===== src/rtl/uart_tx_buffer.sv =====
// Byte FIFO feeding a UART transmitter: buffers pushed bytes and hands them out one
// frame at a time, pacing on the transmitter's end-of-transmission status.
module uart_tx_buffer #(
    parameter int unsigned DEPTH = 8
) (
    input  logic                       Clk,
    input  logic                       Rst,
    input  logic [7:0]                 Wr_Data,
    input  logic                       Wr_Valid,
    output logic                       Wr_Ready,
    output logic [7:0]                 Tx_Data,
    output logic                       Tx_Start,
    input  logic                       Tx_EOT,
    output logic [$clog2(DEPTH):0]     Count,
    output logic                       Busy
);

    localparam int unsigned AW = $clog2(DEPTH);
    localparam int unsigned CW = AW + 1;
    localparam logic [CW-1:0] DepthC = CW'(DEPTH);

    typedef enum logic [1:0] {
        StIdle,
        StStart,
        StWaitLow,
        StWaitHigh
    } state_e;

    state_e          state_q;
    logic [7:0]      mem_q [DEPTH];
    logic [AW-1:0]   wr_ptr_q;
    logic [AW-1:0]   rd_ptr_q;
    logic [CW-1:0]   count_q;
    logic            push;
    logic            pop;

    assign Wr_Ready = (count_q < DepthC);
    assign push     = Wr_Valid && Wr_Ready;
    // A pop is the IDLE->START launch of the head byte.
    assign pop      = (state_q == StIdle) && (count_q != '0) && Tx_EOT;

    assign Count = count_q;
    assign Busy  = (state_q != StIdle) || (count_q != '0);

    // Storage is not reset; only pointers and count define what is valid.
    always_ff @(posedge Clk) begin
        if (push && !Rst) begin
            mem_q[wr_ptr_q] <= Wr_Data;
        end
    end

    always_ff @(posedge Clk) begin
        if (Rst) begin
            wr_ptr_q <= '0;
            rd_ptr_q <= '0;
            count_q  <= '0;
        end else begin
            if (push) begin
                wr_ptr_q <= wr_ptr_q + 1'b1;
            end
            if (pop) begin
                rd_ptr_q <= rd_ptr_q + 1'b1;
            end
            unique case ({push, pop})
                2'b10:   count_q <= count_q + 1'b1;
                2'b01:   count_q <= count_q - 1'b1;
                default: count_q <= count_q;
            endcase
        end
    end

    always_ff @(posedge Clk) begin
        if (Rst) begin
            state_q  <= StIdle;
            Tx_Data  <= 8'h00;
            Tx_Start <= 1'b0;
        end else begin
            Tx_Start <= 1'b0;
            unique case (state_q)
                StIdle: begin
                    if (pop) begin
                        Tx_Data  <= mem_q[rd_ptr_q];
                        Tx_Start <= 1'b1;
                        state_q  <= StStart;
                    end
                end
                StStart: begin
                    state_q <= StWaitLow;
                end
                // Wait for the transmitter to acknowledge by dropping EOT, then for frame end.
                StWaitLow: begin
                    if (!Tx_EOT) begin
                        state_q <= StWaitHigh;
                    end
                end
                StWaitHigh: begin
                    if (Tx_EOT) begin
                        state_q <= StIdle;
                    end
                end
                default: state_q <= StIdle;
            endcase
        end
    end

endmodule


===== config.mk =====
export PLATFORM = ihp-sg13g2
export DESIGN_NAME = uart_tx_buffer
export DESIGN_NICKNAME = d
export VERILOG_FILES = /design/src/rtl/uart_tx_buffer.sv
export SDC_FILE = /design/constraint.sdc
export NUM_CORES = 1
export LEC_CHECK = 0
export BUFFER_PORTS_ARGS = -buffer_cell sg13g2_buf_1
export CAP_MARGIN = 10
export CORE_ASPECT_RATIO = 1.4
export CORE_MARGIN = 20
export CORE_UTILIZATION = 48
export CTS_BUF_LIST = sg13g2_buf_4 sg13g2_buf_8
export CTS_CLUSTER_SIZE = 4
export DETAILED_ROUTE_END_ITERATION = 10
export PLACE_DENSITY = 0.77
export SKIP_CTS_REPAIR_TIMING = 1
export SLEW_MARGIN = 40
export SYNTH_ARGS = -nofsm -noshare
export SYNTH_HDL_FRONTEND = slang
export SYNTH_SLANG_ARGS = --single-unit

===== constraint.sdc =====
create_clock -name Clk -period 1.1 [get_ports Clk]
set_input_delay 0.055 -clock Clk [delete_from_list [all_inputs] [get_ports Clk]]
set_output_delay 0.055 -clock Clk [all_outputs]
set_load 0.05 [all_outputs]

==> results of run 1 <==
==> final cells by class <==
type	count	share of cell area
multi-input cells	172	0.3183
flip-flops and latches	85	0.4796
repair buffers	68	0.07509
tie cells	85	0.07092
clock buffers	17	0.04610
inverters	5	0.003129
clock inverters	11	0.006884
==> synth_stat cells <==
cell type,number,area (µm²)
nor4_2,2,43.55
nor2b_1,11,99.79
or3_2,1,14.52
nand2b_1,1,9.072
xor2_1,1,14.52
inv_1,5,27.22
buf_2,2,18.14
nor2b_2,1,12.70
or2_2,1,10.89
buf_1,11,79.83
nand2_2,1,10.89
dfrbpq_1,85,4164
mux2_1,69,1252
tiehi,1,7.258
a21oi_1,21,190.5
nand3_1,4,36.29
or4_1,2,29.03
nand3b_1,2,25.40
nor3_1,2,18.14
nor4_1,1,10.89
nor2_1,9,65.32
and3_1,1,12.70
nand2_1,5,36.29
or2_1,1,9.072
mux4_1,16,609.6
nor3_2,4,65.32
nand2b_2,1,14.52
nor2_2,1,10.89
xnor2_1,4,58.06
o21ai_1,10,90.72
==> routing by layer <==
layer	up-vias	GRT usage	part of all wire	routed length (µm)
Metal1	1332	-	-	-
Metal2	1124	0.1636	0.58	6515
Metal3	34	0.09405	0.40	4575
Metal4	0	0.002997	0.020	231
Metal5	-	0	0	0
==> worst reg2reg max path, stage delays in order (launching register included) <==
cell and delay (ps):
dfrbpq_2 210, nor2b_2 110, nand3_1 120, buf_4 100, nor3_2 110, buf_8 130
mux2_1 160
==> worst paths after layout <==
kind | start | end | slack, ps | depth (start not counted)
worst min-delay path | Wr_Data[7] | mem_q[3][7]$_DFFE_PP_ | 120 | 2
worst min register to register | mem_q[4][6]$_DFFE_PP_ | mem_q[4][6]$_DFFE_PP_ | 320 | 1
worst max-delay path | Count[3]$_SDFFE_PP0P_ | mem_q[3][6]$_DFFE_PP_ | 40 | 6
worst max register to register | Count[3]$_SDFFE_PP0P_ | mem_q[3][6]$_DFFE_PP_ | 40 | 6
==> cell families after synthesis <==
kind of cell / after synthesis / share of synthesized area
muxes: 85 / 0.2642
AOI/OAI and AO/OA: 31 / 0.03991
and+or+nand+nor: 51 / 0.07595
DFF: 85 / 0.5909
xor gates and xnor gates: 5 / 0.01030
other: 1 / 0.001030
buffers and inverters: 18 / 0.01777
==> cell usage in the layout (no fill, tap or decap), drive strengths merged, types with 3 or more instances in the layout <==
cell type / n
buf: 85
nor2b: 12
tiehi: 85
nand3: 4
a21oi: 21
nor2: 10
xnor2: 4
dfrbpq: 85
o21ai: 10
nor4: 3
mux2: 69
mux4: 16
nand2: 6
inv: 16
nor3: 6
==> metrics by stage <==
| stage | util | hold WS [ps] | instance area [µm²] |
|---|---|---|---|
| global route | 0.6083 | 114.1 | 8698 |
| global placement | 0.5712 | 307.8 | 8168 |
| CTS | 0.6035 | 101.8 | 8629 |
| floorplan | - | 184.2 | 7673 |
| detailed placement | 0.5712 | 309.8 | 8168 |
| finish | 0.6083 | 116.5 | 8698 |
==> sequential cells by signal, indices dropped and copies added (netlist names) <==
signal and cells:
Count 4, Tx_Start 1, wr_ptr_q 3, Tx_Data 8
mem_q 64, state_q 2, rd_ptr_q 3
==> power breakdown <==
group          internal, µW  total, µW  switching [µW]
logic                  1130       2150            1020
registers              4930       5130             205
clock network          1150       1950             800
total                  7210       9240            2030
==> metrics.csv, run 1 <==
metric,value,unit
Hold Crit Class,in -> reg,
initial antenna violation count,0,
Die W,142.4,µm
die height,183.4,µm
Total GRT Usage,0.06320,
Pwr Density,1062,mW/mm²
CTS tree,done,
Antenna diodes,0,
worst-path cell chain,nor2b_2 -> nand3_1 -> buf_4 -> nor3_2 -> buf_8 -> mux2_1,
"Max FO, Critical Path",8,
final setup violation count,0,
Critical Path Source Type,flip-flop,
failing checks,max-fanout violations,
Filler cells,686,
Max Cap Viol,0,
CTS Buf Count,17,
Max VDD drop,0.01113,V
total power,9236,µW
total routed wirelength,11.32,mm
CTS H-tree lvls,4,
pre-CTS WS,24.32,ps
DRC,0,
DP Cell Count,410,
share of cells above drive strength 1,0.1174,
Clock Latency Late Sink,230,ps
"Warnings, synthesis",1,
CP bufs+invs,2,
#FFs+latches synth,85,
Final Hold Fails,0,
die footprint,0.02611,mm²
area delta synth->final,23.43,%
CP max stage delay,210,ps
multi-input combinational cell area,0.002769,mm²
Final ANT Viol Nets,0,
Mapped Avg Cell Area,25.53,µm²
Slew Limit Fails,0,
Vias,2490,
Worst-path clk slew,30,ps
RSZ-0062 raised after global routing,true,
Detailed Routing Iterations Pass 1,4,
hpwl dp,8.323,mm
synthesized cell area,0.007047,mm²
CTS Buffer Depth,2,
core area,0.01430,mm²
Vias per Instance,5.621,
Worst setup EP type,flip-flop,
cell count after synthesis,276,
Rows,37,
Crit Path Category,reg -> reg,
Worst Skew,6.149,ps
fin crit period,1063,ps
pins over their fanout limit,1,
WL/cell,25.56,µm
GR Overflow Total,0,
Slew headroom,0.9096,
worst-margin pin slew,226.7,ps
CP top delay family,simple AND/OR/NAND/NOR gates,
worst setup margin,36.53,ps
Initial DRC Count,115,
post-synth cell types,30,
Leak Pwr,0.4065,µW
setup TNS,0,ps
final worst-path cycle share,0.9668,
first-pass GRT wire length,17.96,mm
IO Port Bufs,26,
slowest CP cell,dfrbpq_2,
initial core utilization,0.4928,
largest net degree at the start of global routing,17,
Register Area,0.004171,mm²
status,finished with violations,
CTS root buf,buf_8,
vias in the first global route,2682,
data arrival time of the worst path,1170,ps
GPL Wtd Cong,0.4630,
Layout Cells excl Fill,443,
CTS Sinks,85,
nets@finish,446,
register area share after synthesis,0.5909,
Achievable Freq,940.3,MHz
Tap Cells,0,
"Data required, critical path",1210,ps
Ports,27,
No activity file was read; power rests on OpenSTA's default activity.
==> run 2: changes to the inputs <==
--- a/config.mk
+++ b/config.mk
@@ -10,7 +10,7 @@
 export CORE_ASPECT_RATIO = 1.4
 export CORE_MARGIN = 20
 export CORE_UTILIZATION = 48
-export CTS_BUF_LIST = sg13g2_buf_4 sg13g2_buf_8
+export CTS_BUF_LIST = sg13g2_buf_16
 export CTS_CLUSTER_SIZE = 4
 export DETAILED_ROUTE_END_ITERATION = 10
 export PLACE_DENSITY = 0.77
==> run 2 against run 1 <==
Effect of this change: the run still ends with max-fanout violations unresolved; sequential power hardly changed; fmax decreased by 1.5%; core utilization increased by 2.5 points; register-to-register slack lost 20 ps; first-iteration DRC count grew 10%; critical endpoint is now Count[2]$_SDFFE_PP0P_; largest power group unchanged.
==> metrics.csv, run 2 (synthesized netlist as in run 1, its figures left out) <==
metric,value,unit,change
initial core utilization,0.4928,,unchanged
Pwr Density,1161,mW/mm²,was 1062 mW/mm²
"Most flops, register",mem_q,,unchanged
DP Cell Count,410,,unchanged
Layout Cells excl Fill,443,,unchanged
DRC,0,,unchanged
RSZ-0062 raised after global routing,true,,unchanged
area delta synth->final,28.48,%,was 23.43%
Crit path depth,5,,was 6
"Data required, critical path",1190,ps,was 1210 ps
Tap Cells,0,,unchanged
WL Metal2,6.766,mm,was 6.515 mm
Crit Path Category,reg -> reg,,unchanged
Clock Latency Late Sink,210,ps,was 230 ps
final setup violation count,0,,unchanged
Vias per Instance,5.569,,was 5.621
CTS Sinks,85,,unchanged
die height,183.4,µm,unchanged
WL/cell,25.75,µm,was 25.56 µm
CTS Buffer Depth,2,,unchanged
largest net degree at the start of global routing,17,,unchanged
multi-input combinational cell area,0.002758,mm²,was 0.002769 mm²
WL Metal3,4.519,mm,was 4.575 mm
Register Area,0.004171,mm²,unchanged
worst-path cell chain,nor4_1 -> nor3_2 -> buf_1 -> mux2_1 -> mux2_1,,was nor2b_2 -> nand3_1 -> buf_4 -> nor3_2 -> buf_8 -> mux2_1
CTS Buf Count,17,,unchanged
Vias,2467,,was 2490
IO Port Bufs,26,,unchanged
setup TNS,0,ps,unchanged
"most common cell after layout, fill and taps aside",tiehi,,unchanged
final worst-path cycle share,0.9816,,was 0.9668
Total GRT Usage,0.06278,,was 0.06320
Rows,37,,unchanged
hold depth,2,,unchanged
"commonest cells after routing, fill and taps aside","tiehi (85), dfrbpq_1 (81), mux2_1 (69)",,unchanged
CTS tree,done,,unchanged
Final ANT Viol Nets,0,,unchanged
fin crit period,1080,ps,was 1063 ps
Filler cells,651,,was 686
Max Cap Viol,0,,unchanged
core area,0.01430,mm²,unchanged
Worst path most repeated cell,mux2_1,,
Slew headroom,0.9089,,was 0.9096
Die W,142.4,µm,unchanged
Largest register FFs,64,,unchanged
Ports,27,,unchanged
Worst setup EP type,flip-flop,,unchanged
Worst-path clk slew,20,ps,was 30 ps
data arrival time of the worst path,1170,ps,about the same
CP max stage delay,220,ps,was 210 ps
first-pass GRT wire length,18.14,mm,was 17.96 mm
vias in the first global route,2681,,was 2682
Initial DRC Count,127,,was 115
Leak Pwr,0.3967,µW,was 0.4065 µW
pins over their fanout limit,1,,unchanged
Achievable Freq,926.2,MHz,was 940.3 MHz
CTS root buf,buf_16,,was buf_8
share of cells above drive strength 1,0.1174,,unchanged
die footprint,0.02611,mm²,unchanged
r2r worst-path depth,5,,was 6
Critical Path Source Type,flip-flop,,unchanged
failing checks,max-fanout violations,,unchanged
total routed wirelength,11.41,mm,was 11.32 mm
status,finished with violations,,unchanged
GPL Wtd Cong,0.4630,,unchanged
slowest CP cell,nor4_1,,was dfrbpq_2
CTS H-tree lvls,4,,unchanged
"Max FO, Critical Path",6,,was 8
R2R Setup Slk,20,ps,was 40 ps
Max VDD drop,0.01406,V,was 0.01113 V
Metal4 WL,123,µm,was 231 µm
worst-margin pin slew,228.5,ps,was 226.7 ps
GR Overflow Total,0,,unchanged
Detailed Routing Iterations Pass 1,4,,unchanged
Final Hold Fails,0,,unchanged
initial antenna violation count,0,,unchanged
Worst Skew,6.673,ps,was 6.149 ps
nets@finish,446,,unchanged
Hold Crit Class,in -> reg,,unchanged
Antenna diodes,0,,unchanged
CP bufs+invs,1,,was 2
Slew Limit Fails,0,,unchanged
CP top delay family,multiplexers,,was simple AND/OR/NAND/NOR gates
hpwl dp,8.323,mm,unchanged
run 2: changes by cell type in the layout (fill, tap and decap cells not counted):
| cell | previous run | this run |
|---|---|---|
| nor4_1 | 0 | 1 |
| buf_2 | 5 | 7 |
| buf_4 | 5 | 4 |
| nor4_2 | 3 | 2 |
| buf_16 | 0 | 17 |
| buf_1 | 51 | 50 |
| buf_8 | 24 | 7 |
run 2: power by group:
part           internal [µW]  switching (µW)
Combinational           1120            1020
Sequential              4930             201
Clock                   2260             973
run 2: area by class of cell:
class,instances,area share
inverters,5,0.003006
multi-input cells,172,0.3046
repair buffers,68,0.07174
flip-flops and latches,85,0.4607
tie cells,85,0.06814
clock buffers,17,0.08517
clock inverters,11,0.006613
run 2: path summary, 6_finish.rpt:
path,to,start
setup / recovery,Count[2]$_SDFFE_PP0P_,Count[3]$_SDFFE_PP0P_
hold / removal,mem_q[7][4]$_DFFE_PP_,Wr_Data[4]
setup reg to reg,Count[2]$_SDFFE_PP0P_,Count[3]$_SDFFE_PP0P_
hold reg to reg,mem_q[6][5]$_DFFE_PP_,mem_q[6][5]$_DFFE_PP_
run 2: routing by layer:
layer,vias to the layer above,track usage,share of wire
Metal1,1336,-,-
Metal2,1098,0.1687,0.59
Metal5,-,0,0
Metal3,33,0.09088,0.40
Metal4,0,0,0.011
run 2: stage by stage:
stage	cell area, µm²	utilization	hold WS (ps)	power, µW	setup WS (ps)
floorplan	7673	-	184.2	6744	-132.9
global placement	8168	0.5712	307.8	7227	55.93
detailed placement	8168	0.5712	309.8	7271	24.32
CTS	8999	0.6294	121.9	10520	8.572
global route	9054	0.6332	127.4	10840	-18.87
finish	9054	0.6332	137.0	10510	20.28
